==> src/rtl/branch_resolve.sv <==
// branch_resolve: two-stage branch condition evaluator producing taken/mispredict/redirect
// against an always-taken prediction, with saturating branch and mispredict counters.
module branch_resolve (
  input  logic        clk,
  input  logic        rst,
  input  logic        in_valid,
  output logic        in_ready,
  input  logic [31:0] in_pc,
  input  logic [31:0] in_rs1,
  input  logic [31:0] in_rs2,
  input  logic [31:0] in_imm,
  input  logic [2:0]  in_funct3,
  input  logic        flush,
  output logic        out_valid,
  input  logic        out_ready,
  output logic        out_taken,
  output logic        out_mispredict,
  output logic [31:0] out_redirect_pc,
  output logic        out_illegal,
  output logic [31:0] br_count,
  output logic [31:0] mispred_count
);
  logic        r_s1_valid;
  logic [31:0] r_s1_pc, r_s1_rs1, r_s1_rs2, r_s1_imm;
  logic [2:0]  r_s1_funct3;
  logic        r_s2_valid, r_s2_taken, r_s2_mispredict, r_s2_illegal;
  logic [31:0] r_s2_redirect, r_br_count, r_mispred_count;
  logic        w_drain, w_s1_adv, w_accept, w_eq, w_lt, w_ltu, w_illegal, w_taken;
  logic [31:0] w_redirect;

  assign out_valid       = r_s2_valid & !flush;
  assign w_drain         = out_valid & out_ready;
  assign w_s1_adv        = r_s1_valid & (!r_s2_valid | w_drain);
  assign in_ready        = !r_s1_valid | w_s1_adv;
  assign w_accept        = in_valid & in_ready & !flush;
  assign out_taken       = r_s2_taken;
  assign out_mispredict  = r_s2_mispredict;
  assign out_illegal     = r_s2_illegal;
  assign out_redirect_pc = r_s2_redirect;
  assign br_count        = r_br_count;
  assign mispred_count   = r_mispred_count;

  // funct3[0] inverts the base comparison (BNE/BGE/BGEU)
  always_comb begin
    w_eq       = r_s1_rs1 == r_s1_rs2;
    w_lt       = $signed(r_s1_rs1) < $signed(r_s1_rs2);
    w_ltu      = r_s1_rs1 < r_s1_rs2;
    w_illegal  = r_s1_funct3[2:1] == 2'b01;
    w_taken    = r_s1_funct3[2:1] == 2'b00 ? w_eq  ^ r_s1_funct3[0] :
                 r_s1_funct3[2:1] == 2'b10 ? w_lt  ^ r_s1_funct3[0] :
                 r_s1_funct3[2:1] == 2'b11 ? w_ltu ^ r_s1_funct3[0] : 1'b0;
    w_redirect = r_s1_pc + (w_taken ? r_s1_imm : 32'd4);
  end

  always_ff @(posedge clk) begin
    if (w_accept) begin
      r_s1_pc     <= in_pc;
      r_s1_rs1    <= in_rs1;
      r_s1_rs2    <= in_rs2;
      r_s1_imm    <= in_imm;
      r_s1_funct3 <= in_funct3;
    end
  end

  always_ff @(posedge clk or posedge rst) begin
    if (rst)
      r_s1_valid <= 1'b0;
    else if (flush)
      r_s1_valid <= 1'b0;
    else if (w_accept)
      r_s1_valid <= 1'b1;
    else if (w_s1_adv)
      r_s1_valid <= 1'b0;
  end

  always_ff @(posedge clk or posedge rst) begin
    if (rst) begin
      r_s2_valid      <= 1'b0;
      r_s2_taken      <= 1'b0;
      r_s2_mispredict <= 1'b0;
      r_s2_illegal    <= 1'b0;
      r_s2_redirect   <= 32'd0;
    end else if (flush) begin
      r_s2_valid <= 1'b0;
    end else if (w_s1_adv) begin
      r_s2_valid      <= 1'b1;
      r_s2_taken      <= w_taken;
      r_s2_mispredict <= !w_taken;
      r_s2_illegal    <= w_illegal;
      r_s2_redirect   <= w_redirect;
    end else if (w_drain) begin
      r_s2_valid <= 1'b0;
    end
  end

  always_ff @(posedge clk or posedge rst) begin
    if (rst) begin
      r_br_count      <= 32'd0;
      r_mispred_count <= 32'd0;
    end else if (w_drain) begin
      r_br_count      <= r_br_count + {31'd0, ~&r_br_count};
      r_mispred_count <= r_mispred_count + {31'd0, r_s2_mispredict & ~&r_mispred_count};
    end
  end
endmodule

==> config.mk <==
export PLATFORM = asap7
export DESIGN_NAME = branch_resolve
export DESIGN_NICKNAME = d
export VERILOG_FILES = /design/src/rtl/branch_resolve.sv
export SDC_FILE = /design/constraint.sdc
export NUM_CORES = 1
export LEC_CHECK = 0
export BUFFER_PORTS_ARGS = -buffer_cell BUFx3_ASAP7_75t_R
export CORE_MARGIN = 2.5
export CORE_UTILIZATION = 59
export CORNER = BC
export DETAILED_ROUTE_END_ITERATION = 12
export GPL_ROUTABILITY_DRIVEN = 1
export PLACE_DENSITY_LB_ADDON = 0.1
export SLEW_MARGIN = 20
export SYNTH_ARGS = -nofsm -noshare
export SYNTH_HDL_FRONTEND = slang
export SYNTH_SLANG_ARGS = --single-unit
==> constraint.sdc <==
# times in ps, capacitances in fF
create_clock -name clk -period 440 [get_ports clk]
set_input_delay 44 -clock clk [delete_from_list [all_inputs] [get_ports clk]]
set_output_delay 44 -clock clk [all_outputs]
set_load 5 [all_outputs]
======== Word-level counts from Yosys, hierarchy flattened ========
Cells that the tools add are included.
W data, S select, Z words.
word-level totals
  bits in registers ....................... 232
  word-level logic and storage cells ...... 56
  input bits .............................. 136
  output and inout port bits .............. 101
operators by class
  $add $sub $neg .......................... 3
  muxes and demuxes ....................... 10
  reduce and logical (&&, ||, !) cells .... 12
  magnitude comparators ................... 2
  bitwise logic cells ..................... 12
  eq/ne operators ......................... 4
operators by type and width
  operator              count
  $add A32 B1 Y32       2
  $lt A32 B32 Y1        2
  $reduce_and A32 Y1    2
  $add A32 B32 Y32      1
  $eq A32 B32 Y1        1
  $mux W32              1
  $mux W1               9
  $and A1 B1 Y1         6
  $logic_not A1 Y1      6
  $reduce_bool A3 Y1    2
  $eq A2 B2 Y1 const B  2
  $xor A1 B1 Y1         3
  $eq A2 B1 Y1 const B  1
  $logic_not A2 Y1      1
  $or A1 B1 Y1          2
  $reduce_and A2 Y1     1
  $not A1 Y1            1

======== Depth between registers and ports, before layout ========
Gate-level depths: netlist of the first run.
  word-level depth ........................ 10
  gate-level depth with buffers ........... 17
  depth with buffers taken out ............ 13

======== Least setup slack after synthesis of the first run ========
OpenSTA, ideal clock, no wires.
  path kind ............................... register to register
  start point ............................. reg r_s1_rs1[26]
  end point ............................... reg r_s2_redirect[30], in the netlist out_redirect_pc[30]
  setup time .............................. 14.7 ps
  path slack .............................. 48.6 ps
  period minus slack after synthesis ...... 391.4 ps
  data arrival time ....................... 376.7 ps
  cell stages (with the launch flop) ...... 17
  buffers on the path ..................... 3
  required time ........................... 425.3 ps
  path through ............................ DFFHQNx1 -> XNOR2x2 -> AND2x2 -> AO32x1 -> AOI221x1 -> AND2x2 -> AO32x1 -> BUFx6f -> BUFx12f -> BUFx12f -> OA31x2 -> AOI22x1 -> AO211x2 -> OA21x2 -> OA21x2 -> OA211x2 -> AO211x2
on the way
  longest elaborated chain between the ends .. 7
  elaborated cells between the ends (all ways) .. 11
  classes of those cells .................. add/sub: 1; order compare: 2; eq/ne: 1; mux: 4; bitwise: 3
ends and longest elaborated chain
  item                    RTL line  text
  start, declared         24        logic [31:0] r_s1_pc, r_s1_rs1, r_s1_rs2, r_s1_imm;
  start signal, assigned  58        r_s1_rs1 <= in_rs1;
  $lt A32 B32 Y1          47        w_ltu = r_s1_rs1 < r_s1_rs2;
  $xor A1 B1 Y1           51        r_s1_funct3[2:1] == 2'b11 ? w_ltu ^ r_s1_funct3[0] : 1'b0;
  $mux W1                 51
  $mux W1                 50        r_s1_funct3[2:1] == 2'b10 ? w_lt ^ r_s1_funct3[0] :
  $mux W1 (*)             49        w_taken = r_s1_funct3[2:1] == 2'b00 ? w_eq ^ r_s1_funct3[0] :
  $mux W32 (*)            52        w_redirect = r_s1_pc + (w_taken ? r_s1_imm : 32'd4);
  $add A32 B32 Y32 (*)    52
  end signal, assigned    90        r_s2_redirect <= w_redirect;
  end, declared           27        logic [31:0] r_s2_redirect, r_br_count, r_mispred_count;
Mark *: on every way between the ends. The rest lies on a longest branch, timed or not.
A chain may end at the register's enable or synchronous reset.

======== Final worst setup path of the first run ========
  start point ............................. reg r_s1_rs1[13]
  end point ............................... reg r_s2_redirect[29], in the netlist out_redirect_pc[29]
The elaborated chain is that of the path after synthesis.

==> results of run 1 <==
==> state kept, by name, summed over array words and instances (netlist names), 3 cells and up <==
signal           count
br_count            32
r_s1_rs1            32
r_s1_rs2            32
out_redirect_pc     32
r_s1_imm            32
r_s1_funct3          3
mispred_count       32
r_s1_pc             32
==> layer usage <==
layer | up-vias | GRT usage
M1 | 6799 | -
M2 | 9483 | 0.244
M3 | 1195 | 0.208
M4 | 185 | 0.0333
M5 | 0 | 0.0292
M6 | 0 | 0
M7 | - | 0
==> worst max-delay path by stage <==
stage | from | slack [ps] | to | cells after the start
2_1_floorplan | r_s1_rs1[26] | 49 | out_redirect_pc[30] | 16
3_3_place_gp | r_s1_rs1[25] | 29 | out_redirect_pc[30] | 13
3_5_place_dp | r_s1_rs1[25] | 24 | out_redirect_pc[30] | 13
4_1_cts | r_s1_rs2[17] | 15 | out_redirect_pc[30] | 13
5_1_grt | r_s1_rs2[17] | 4 | out_redirect_pc[30] | 13
6_report | r_s1_rs1[13] | 9 | out_redirect_pc[29] | 14
==> area by class of cell <==
| type | count | share of cell area |
|---|---|---|
| Clock buffer | 50 | 0.0281 |
| Tie cell | 101 | 0.0159 |
| Inverter | 196 | 0.0308 |
| Sequential cell | 232 | 0.275 |
| Multi-Input combinational cell | 1195 | 0.478 |
| Tap cell | 142 | 0.0149 |
| Timing Repair Buffer | 546 | 0.158 |
| Clock inverter | 2 | 0.000576 |
==> cells by family (layout without fill, tap and decap cells) <==
group                      Yosys count  in the layout
buffers and inverters              305            794
other                                1            101
adders and majority gates           35             35
AOI/OAI and AO/OA                  407            407
DFF                                232            232
and+or+nand+nor                    575            575
xor gates and xnor gates           178            178
==> metrics by stage <==
step / worst slack, ps / std cells / hold WS, ps / util / cell area (µm²)
after floorplan: 48.6 / 1833 / 37.8 / - / 232
after global placement: 29.0 / 2117 / 39.4 / 0.665 / 249
after detailed placement: 23.5 / 2117 / 39.6 / 0.665 / 249
after CTS: 14.7 / 2419 / 0.0462 / 0.734 / 275
after global routing: 4.38 / 2464 / -0.0330 / 0.743 / 279
final: 9.10 / 2464 / 5.06 / 0.743 / 279
==> timing repair <==
action,CTS,global route
hold buffers,250,45
endpoints found under the setup margin,0,0
hold endpoints to repair,134,50
==> power by group <==
part           internal [mW]  total [mW]  switching (mW)
Clock                  0.451       0.751           0.300
Combinational          0.746        1.39           0.649
Sequential             0.903        1.06           0.161
Total                   2.10        3.21            1.11
==> worst reg2reg max path: cells and delay by family, from the launching register on <==
kind	cells	stage delay, ps
AOI/OAI and AO/OA	6	170
xor gates and xnor gates	2	51
buffers and inverters	1	24
DFF	1	50
and+or+nand+nor	5	122
==> placed cells by master, fill, tap and decap left out, types with 16 or more instances in the layout <==
cell           n
AND2x2       186
AND3x1        31
AND4x1        16
AO21x1       199
BUFx2        302
BUFx3        245
BUFx8         27
DFFASRHQNx1  101
DFFHQNx1     131
INVx1        196
MAJx2         35
NAND2x1       57
NOR2x1        89
OA211x2       24
OA21x2        29
OA31x2        31
OAI21x1       34
OR2x2         73
OR3x1         59
OR4x1         40
TIEHIx1      101
XNOR2x2      141
XOR2x2        32
==> impl_metrics.yaml, run 1 <==
synthesis:
  synth_largest_area_cell: "DFFASRHQNx1"
  synth_top_area_share: 0.168
  synth_warnings: 1
  synth_comb_area_leader: "simple AND/OR/NAND/NOR gates"
  synthSimpleGateAreaFrac: 0.229
  yosysSeqAreaShare: 0.336
  synthMostInstantiatedCell: "AO21x1"
  ys_types: 51
  syn-cell-area_um2: 227
  synth_xor_area_frac: 0.126
  synth_seq_cells: 232
  synth_compound_area_frac: 0.209
  yosys-top-cells-count: "AO21x1, INVx1, AND2x2, XNOR2x2, DFFHQNx1"
  synthAdderAreaFrac: 0.0202
  synthFlopType: "DFFHQNx1"
  postSynthCellCount: 1733
  synthTopCellsByArea: "DFFASRHQNx1, DFFHQNx1, XNOR2x2"
  avgSynthCellArea_um2: 0.131
  async_flop_share: 0.435
detailed_routing:
  drt_iter0_markers: 407
  drcViolationCount: 0
  detail-route-antenna-nets: 0
  wl_per_cell_um: 2.29
  vias: 17700
  wl_m4_um: 650
  via_per_inst: 7.17
  m3WireLength_um: 2650
  routed_wl_um: 5640
  top_layer: "M5"
  drt-m2-wl_um: 2090
  first_pass_iters: 4
setup_path:
  max_stage_delay_ps: 50
  required_ps: 500
  cp_cell_sequence: "XNOR2x2, AND4x1, NAND3x1, AO221x2, NAND3x1, AO32x1, BUFx6f, OA31x2, XOR2x2, OR5x1, NOR3x1, AO211x2, OA21x2, OA211x2"
  path_delay_family: "compound AO/OA/AOI/OAI gates"
  cp-start-kind: "flop"
  slowest_stage: "DFFHQNx1"
  crit_fanout: 29
  cp.arrival_ps: 491
  critPathKind: "reg -> reg"
  path_common_cell: "NAND3x1"
  worstRegToRegCells: 14
  reg2reg_setup_slack_ps: 9
  regToRegEndpoint: "out_redirect_pc[29]"
  cp-end-kind: "flop"
  r2r-start: "r_s1_rs1[13]"
  critPathBufInv: 1
cells_and_area:
  fillers: 1868
  area_delta_synth_final_pct: 22.5
  n_antenna_cell: 0
  nets: 2436
  drive_gt1_frac: 0.514
  multiInputGateArea_um2: 133
  regArea_um2: 76.5
grt:
  grt_pass1_wl_um: 8480
  grt_use_total: 0.105
  grt-ovfl-total: 0
  grt_max_degree: 84
  grt_pass1_vias: 15800
worst_hold_path:
  min_to: "r_s1_pc[25]"
  min_path_type: "in -> reg"
  min_path_cells: 4
  hold_start: "in_pc[25]"
floorplan:
  die_w_um: 24.6
  initial_core_util: 0.607
  die_h_um: 24.6
  ios: 237
  dieArea_um2: 607
  rows: 71
  core-area_um2: 375
run:
  max-cap-violations: 0
clock_tree:
  clock_latency_ps: 77
  ctsResizeCount: 0
  cts_tree: "built"
  root_buffer: "BUFx4"
  numCtsBuffers: 28
  cts.path.max_buffers: 3
  cts_htree_levels: 1
  clk_pin_slew_ps: 13
  clock_sinks: 232
  post-cts-setup-buffers: 0
timing:
  fin_crit_sh: 0.979
  finalSetupViolations: 0
  rsz0062_at_grt: "false"
  setup_tns_ps: 0
  fmax_mhz: 2320
  finalCriticalPeriod_ps: 431
  max_slew_margin: 0.266
  finalHoldViolations: 0
  finalMaxSlewViolations: 0
  worstMarginPinSlew_ps: 235
  fin_worst_skew_ps: 6.18
placed_design:
  dp_hpwl_um: 4120
  numPortBuffers: 236
  gp_congestion: 0.594
pwr:
  p_leak_nw: 179
  power_mw: 3.21
  worst_ir_drop_vdd_v: 0.00374
  power_density_mw_per_mm2: 11500
run_status:
  outcome: "finished, final reports clean"
(Power assumes the default switching activity.)
==> run 2: changes to the inputs <==
- CORE_UTILIZATION: 59 -> 50
==> run 2 against run 1 <==
Effect of this change: non-clock buffer count decreased by 209; global-route usage decreased by 1.5 points; first-iteration DRC count decreased by 22%; register-to-register slack about the same; sequential power about the same; combinational power decreased by 4%.
==> impl_metrics.yaml, run 2 (synthesized netlist as in run 1, its figures left out) <==
run_status:
  outcome: "finished, final reports clean"
placed_design:
  place_worst_setup_slack_ps: 22.7
  numPortBuffers: 236
  detailed_place.area_um2: 250
  dp_hpwl_um: 4280
  dp.cells: 2134
  gp_congestion: 0.579
setup_path:
  critPathBufInv: 1
  regToRegEndpoint: "out_redirect_pc[29]"
  cp_cell_sequence: "XNOR2x2, AND4x1, NAND3x1, AO221x2, AO31x2, AO32x1, BUFx6f, OA31x2, OA22x2, OR5x1, NOR3x1, AO211x2, OA21x2, OA211x2"
  cp_num_cells: 14
  path_delay_family: "compound AO/OA/AOI/OAI gates"
  critPathKind: "reg -> reg"
  slowest_stage: "DFFHQNx1"
  cp-end-kind: "flop"
  crit_fanout: 29
  max_stage_delay_ps: 50
  r2r-start: "r_s1_rs1[13]"
  cp.arrival_ps: 479
  cp-start-kind: "flop"
  reg2reg_setup_slack_ps: 10
  required_ps: 488
  critPathLaunch: "r_s1_rs1[13]"
  worstRegToRegCells: 14
  cp-endpoint: "out_redirect_pc[29]"
timing:
  finalMaxSlewViolations: 0
  rsz0062_at_grt: "false"
  fin_crit_sh: 0.978
  fin_worst_skew_ps: 8.57
  layout_setup_ws_ps: 9.68
  finalSetupViolations: 0
  setup_tns_ps: 0
  finalHoldViolations: 0
  worstMarginPinSlew_ps: 202
  max_slew_margin: 0.367
  fmax_mhz: 2320
  finalCriticalPeriod_ps: 430
detailed_routing:
  via_per_inst: 7.26
  first_pass_iters: 4
  detail-route-antenna-nets: 0
  drt-m2-wl_um: 2190
  wl_m4_um: 515
  vias: 16300
  m3WireLength_um: 2490
  routed_wl_um: 5430
  drt_iter0_markers: 318
  wl_per_cell_um: 2.42
  drcViolationCount: 0
  top_layer: "M5"
grt:
  grt_max_degree: 76
  grt-ovfl-total: 0
  grt_pass1_vias: 14800
  grt_pass1_wl_um: 8240
  grt_use_total: 0.0905
floorplan:
  die_h_um: 26.3
  core-area_um2: 448
  dieArea_um2: 693
  die_w_um: 26.3
  ios: 237
  rows: 78
  initial_core_util: 0.507
clock_tree:
  cts_htree_levels: 1
  cts_tree: "built"
  root_buffer: "BUFx8"
  clk_pin_slew_ps: 14
  numCtsBuffers: 15
  clock_sinks: 232
  ctsResizeCount: 0
  clock_latency_ps: 67
  cts.path.max_buffers: 3
  post-cts-setup-buffers: 0
cells_and_area:
  drive_gt1_frac: 0.460
  instances_no_fill: 2242
  design_area_um2: 261
  regArea_um2: 76.5
  multiInputGateArea_um2: 133
  layout_common_cells: "BUFx3, AO21x1, INVx1, AND2x2, XNOR2x2"
  fin_util: 0.583
  nets: 2214
  fillers: 2402
  final_common_cell: "BUFx3"
  area_delta_synth_final_pct: 15.0
  n_antenna_cell: 0
pwr:
  p_sw_mw: 1.07
  pwr-share-seq: 0.351
  p_leak_nw: 169
  clockPowerShare: 0.205
  switching_share: 0.355
  worst_ir_drop_vdd_v: 0.00567
  p_comb_frac: 0.443
  power_density_mw_per_mm2: 11600
  cellInternalPower_mw: 1.95
worst_hold_path:
  min_path_type: "in -> reg"
run:
  max-cap-violations: 0
==> run 2: metal layers <==
layer  vias to the layer above  track usage
M7                           -            0
M6                           0            0
M5                           0       0.0254
M4                         156       0.0265
M3                         843        0.174
M2                        8934        0.215
M1                        6341            -
==> run 2: tightest hold or removal path: stages <==
cell	delay [ps]
BUFx2	11
BUFx3	11
AO21x1	14
==> run 2: through the flow <==
step | total power, mW | hold slack (ps)
finish | 3.03 | 3.18
global route | 3.12 | 0.116
CTS | 3.04 | 0.0397
detailed placement | 2.41 | 39.7
global placement | 2.40 | 39.5
floorplan | 2.19 | 37.8
==> run 2: how the worst min path moves through the flow <==
stage | from | endpoint | slack, ps | cells past startpoint
final | in_rs2[11] | r_s1_rs2[11] | 3 | 3
after global routing | in_rs2[10] | r_s1_rs2[10] | 0.1 | 3
after CTS | in_rs2[11] | r_s1_rs2[11] | 0.04 | 3
after detailed placement | br_count[0] | br_count[0] | 40 | 1
after global placement | br_count[0] | br_count[0] | 40 | 1
after floorplan | br_count[31] | br_count[31] | 38 | 1
==> run 2: cell type report <==
| class | instances | share of cell area |
|---|---|---|
| Inverter | 196 | 0.0329 |
| Multi-Input combinational cell | 1195 | 0.509 |
| Timing Repair Buffer | 337 | 0.110 |
| Tie cell | 101 | 0.0169 |
| Clock buffer | 24 | 0.0210 |
| Tap cell | 156 | 0.0174 |
| Clock inverter | 1 | 0.000279 |
| Sequential cell | 232 | 0.293 |
==> run 2: power groups by stage <==
stage / clock (mW) / sequential [mW] / combinational, mW
floorplan: 0 / 1.01 / 1.18
global placement: 0 / 1.08 / 1.32
detailed placement: 0 / 1.08 / 1.33
CTS: 0.631 / 1.06 / 1.35
global route: 0.654 / 1.07 / 1.40
finish: 0.622 / 1.06 / 1.34
==> run 2: what timing repair did <==
item	in CTS	in global routing
hold endpoints to repair	76	5
hold buffers	78	5
setup endpoints to repair	0	0
==> run 3: changes to the inputs <==
==> constraint.sdc (replaced) <==
# times in ps, capacitances in fF
create_clock -name clk -period 480 [get_ports clk]
set_input_delay 24 -clock clk [delete_from_list [all_inputs] [get_ports clk]]
set_output_delay 24 -clock clk [all_outputs]
set_load 5 [all_outputs]
==> run 3 against run 2 <==
Effect of this change: total power fell by 6.2%; wire length rose by 3.3%; sequential power fell by 8%; die area did not move; sequential share of layout area fell by 1.8 points; cell area rose by 6.5%; critical path depth did not move; via count rose by 7.1%; combinational power fell by 4%; largest cell class unchanged.
==> impl_metrics.yaml, run 3 (synthesized netlist as in run 1, its figures left out) <==
run_status:
  outcome: "finished, final reports clean"
floorplan:
  die_w_um: 26.3
  ios: 237
  dieArea_um2: 693
  rows: 78
  core-area_um2: 448
  initial_core_util: 0.507
  die_h_um: 26.3
cells_and_area:
  drive_gt1_frac: 0.514
  design_area_um2: 278
  multiInputGateArea_um2: 133
  layout_common_cells: "BUFx2, BUFx3, AO21x1, INVx1, AND2x2"
  nets: 2447
  fillers: 2397
  fin_util: 0.621
  regArea_um2: 76.5
  final_common_cell: "BUFx2"
  area_delta_synth_final_pct: 22.4
  n_antenna_cell: 0
pwr:
  clockPowerShare: 0.204
  worst_ir_drop_vdd_v: 0.00505
  power_mw: 2.84
  cellInternalPower_mw: 1.82
  p_comb_frac: 0.453
  pwr-share-seq: 0.343
  p_sw_mw: 1.02
  switching_share: 0.358
  p_leak_nw: 179
  power_density_mw_per_mm2: 10200
detailed_routing:
  drcViolationCount: 0
  wl_m4_um: 527
  drt_iter0_markers: 412
  routed_wl_um: 5610
  via_per_inst: 7.04
  drt-m2-wl_um: 2270
  first_pass_iters: 4
  vias: 17400
  detail-route-antenna-nets: 0
  m3WireLength_um: 2600
  wl_per_cell_um: 2.26
timing:
  finalSetupViolations: 0
  max_slew_margin: 0.287
  fin_worst_skew_ps: 7.37
  setup_tns_ps: 0
  finalMaxSlewViolations: 0
  rsz0062_at_grt: "false"
  layout_setup_ws_ps: 36.0
  fmax_mhz: 2250
  worstMarginPinSlew_ps: 228
  finalHoldViolations: 0
  finalCriticalPeriod_ps: 444
  fin_crit_sh: 0.925
placed_design:
  place_worst_setup_slack_ps: 45.6
  gp_congestion: 0.597
  dp_hpwl_um: 4240
  detailed_place.area_um2: 249
  numPortBuffers: 236
setup_path:
  cp_cell_sequence: "XNOR2x2, AND4x1, NAND3x1, AO221x2, NAND3x1, AO32x1, BUFx3, OA31x2, OAI22x1, OR3x1, AO211x2, OA211x2, XNOR2x2, AO21x1"
  cp-end-kind: "flop"
  slowest_stage: "DFFHQNx1"
  required_ps: 529
  critPathKind: "reg -> reg"
  cp.arrival_ps: 493
  crit_fanout: 29
  cp-start-kind: "flop"
  max_stage_delay_ps: 51
clock_tree:
  cts_tree: "built"
  cts_htree_levels: 1
  ctsHoldBuffers: 318
  numCtsBuffers: 15
  clock_latency_ps: 67
  post-cts-setup-buffers: 0
  root_buffer: "BUFx8"
  clock_sinks: 232
  ctsResizeCount: 0
  cts.path.max_buffers: 3
  clk_pin_slew_ps: 17
grt:
  grt_pass1_wl_um: 8590
  grt-ovfl-total: 0
  grt_max_degree: 66
  grt_use_total: 0.0940
  grt_pass1_vias: 15900
run:
  max-cap-violations: 0
worst_hold_path:
  min_path_type: "in -> reg"
run 3: worst paths after layout:
| check | start | end | slack [ps] | cells after the start |
|---|---|---|---|---|
| max | r_s1_rs2[15] | out_redirect_pc[24] | 36 | 14 |
| min | in_rs2[12] | r_s1_rs2[12] | 3 | 5 |
| max reg2reg | r_s1_rs2[15] | out_redirect_pc[24] | 36 | 14 |
| max in group asynchronous | rst | br_count[15] | 390 | 3 |
| min in group asynchronous | rst | mispred_count[28] | 9 | 2 |
| min reg2reg | br_count[0] | br_count[0] | 39 | 1 |
run 3: per-layer routing:
layer | global-route usage | part of all wire
M2 | 0.223 | 0.40
M6 | 0 | 0
M5 | 0.0231 | 0.037
M3 | 0.186 | 0.46
M7 | 0 | 0
M4 | 0.0248 | 0.094
run 3: critical path: cells and delay by family (launching register included):
kind,cells,cell delay (ps)
buffers and inverters,1,42
and+or+nand+nor,4,91
DFF,1,51
AOI/OAI and AO/OA,7,177
xor gates and xnor gates,2,47
run 3: power by group through the flow:
stage / clock network (mW) / logic [mW] / registers [mW]
2_1_floorplan: 0 / 1.08 / 0.926
3_3_place_gp: 0 / 1.21 / 0.990
3_5_place_dp: 0 / 1.21 / 0.992
4_1_cts: 0.587 / 1.29 / 0.975
5_1_grt: 0.609 / 1.34 / 0.983
6_report: 0.578 / 1.29 / 0.974
run 3: layout make-up:
cell class	instances	area share
Clock buffer	22	0.0185
Clock inverter	4	0.00230
Inverter	196	0.0309
Multi-Input combinational cell	1195	0.478
Sequential cell	232	0.275
Tap cell	156	0.0163
Tie cell	101	0.0159
Timing Repair Buffer	570	0.163
run 3: metrics by stage:
step	hold WS [ps]	std cells
global route	0.0498	2476
floorplan	27.6	1833
finish	3.07	2476
CTS	0.0770	2476
detailed placement	38.7	2132
global placement	38.6	2132
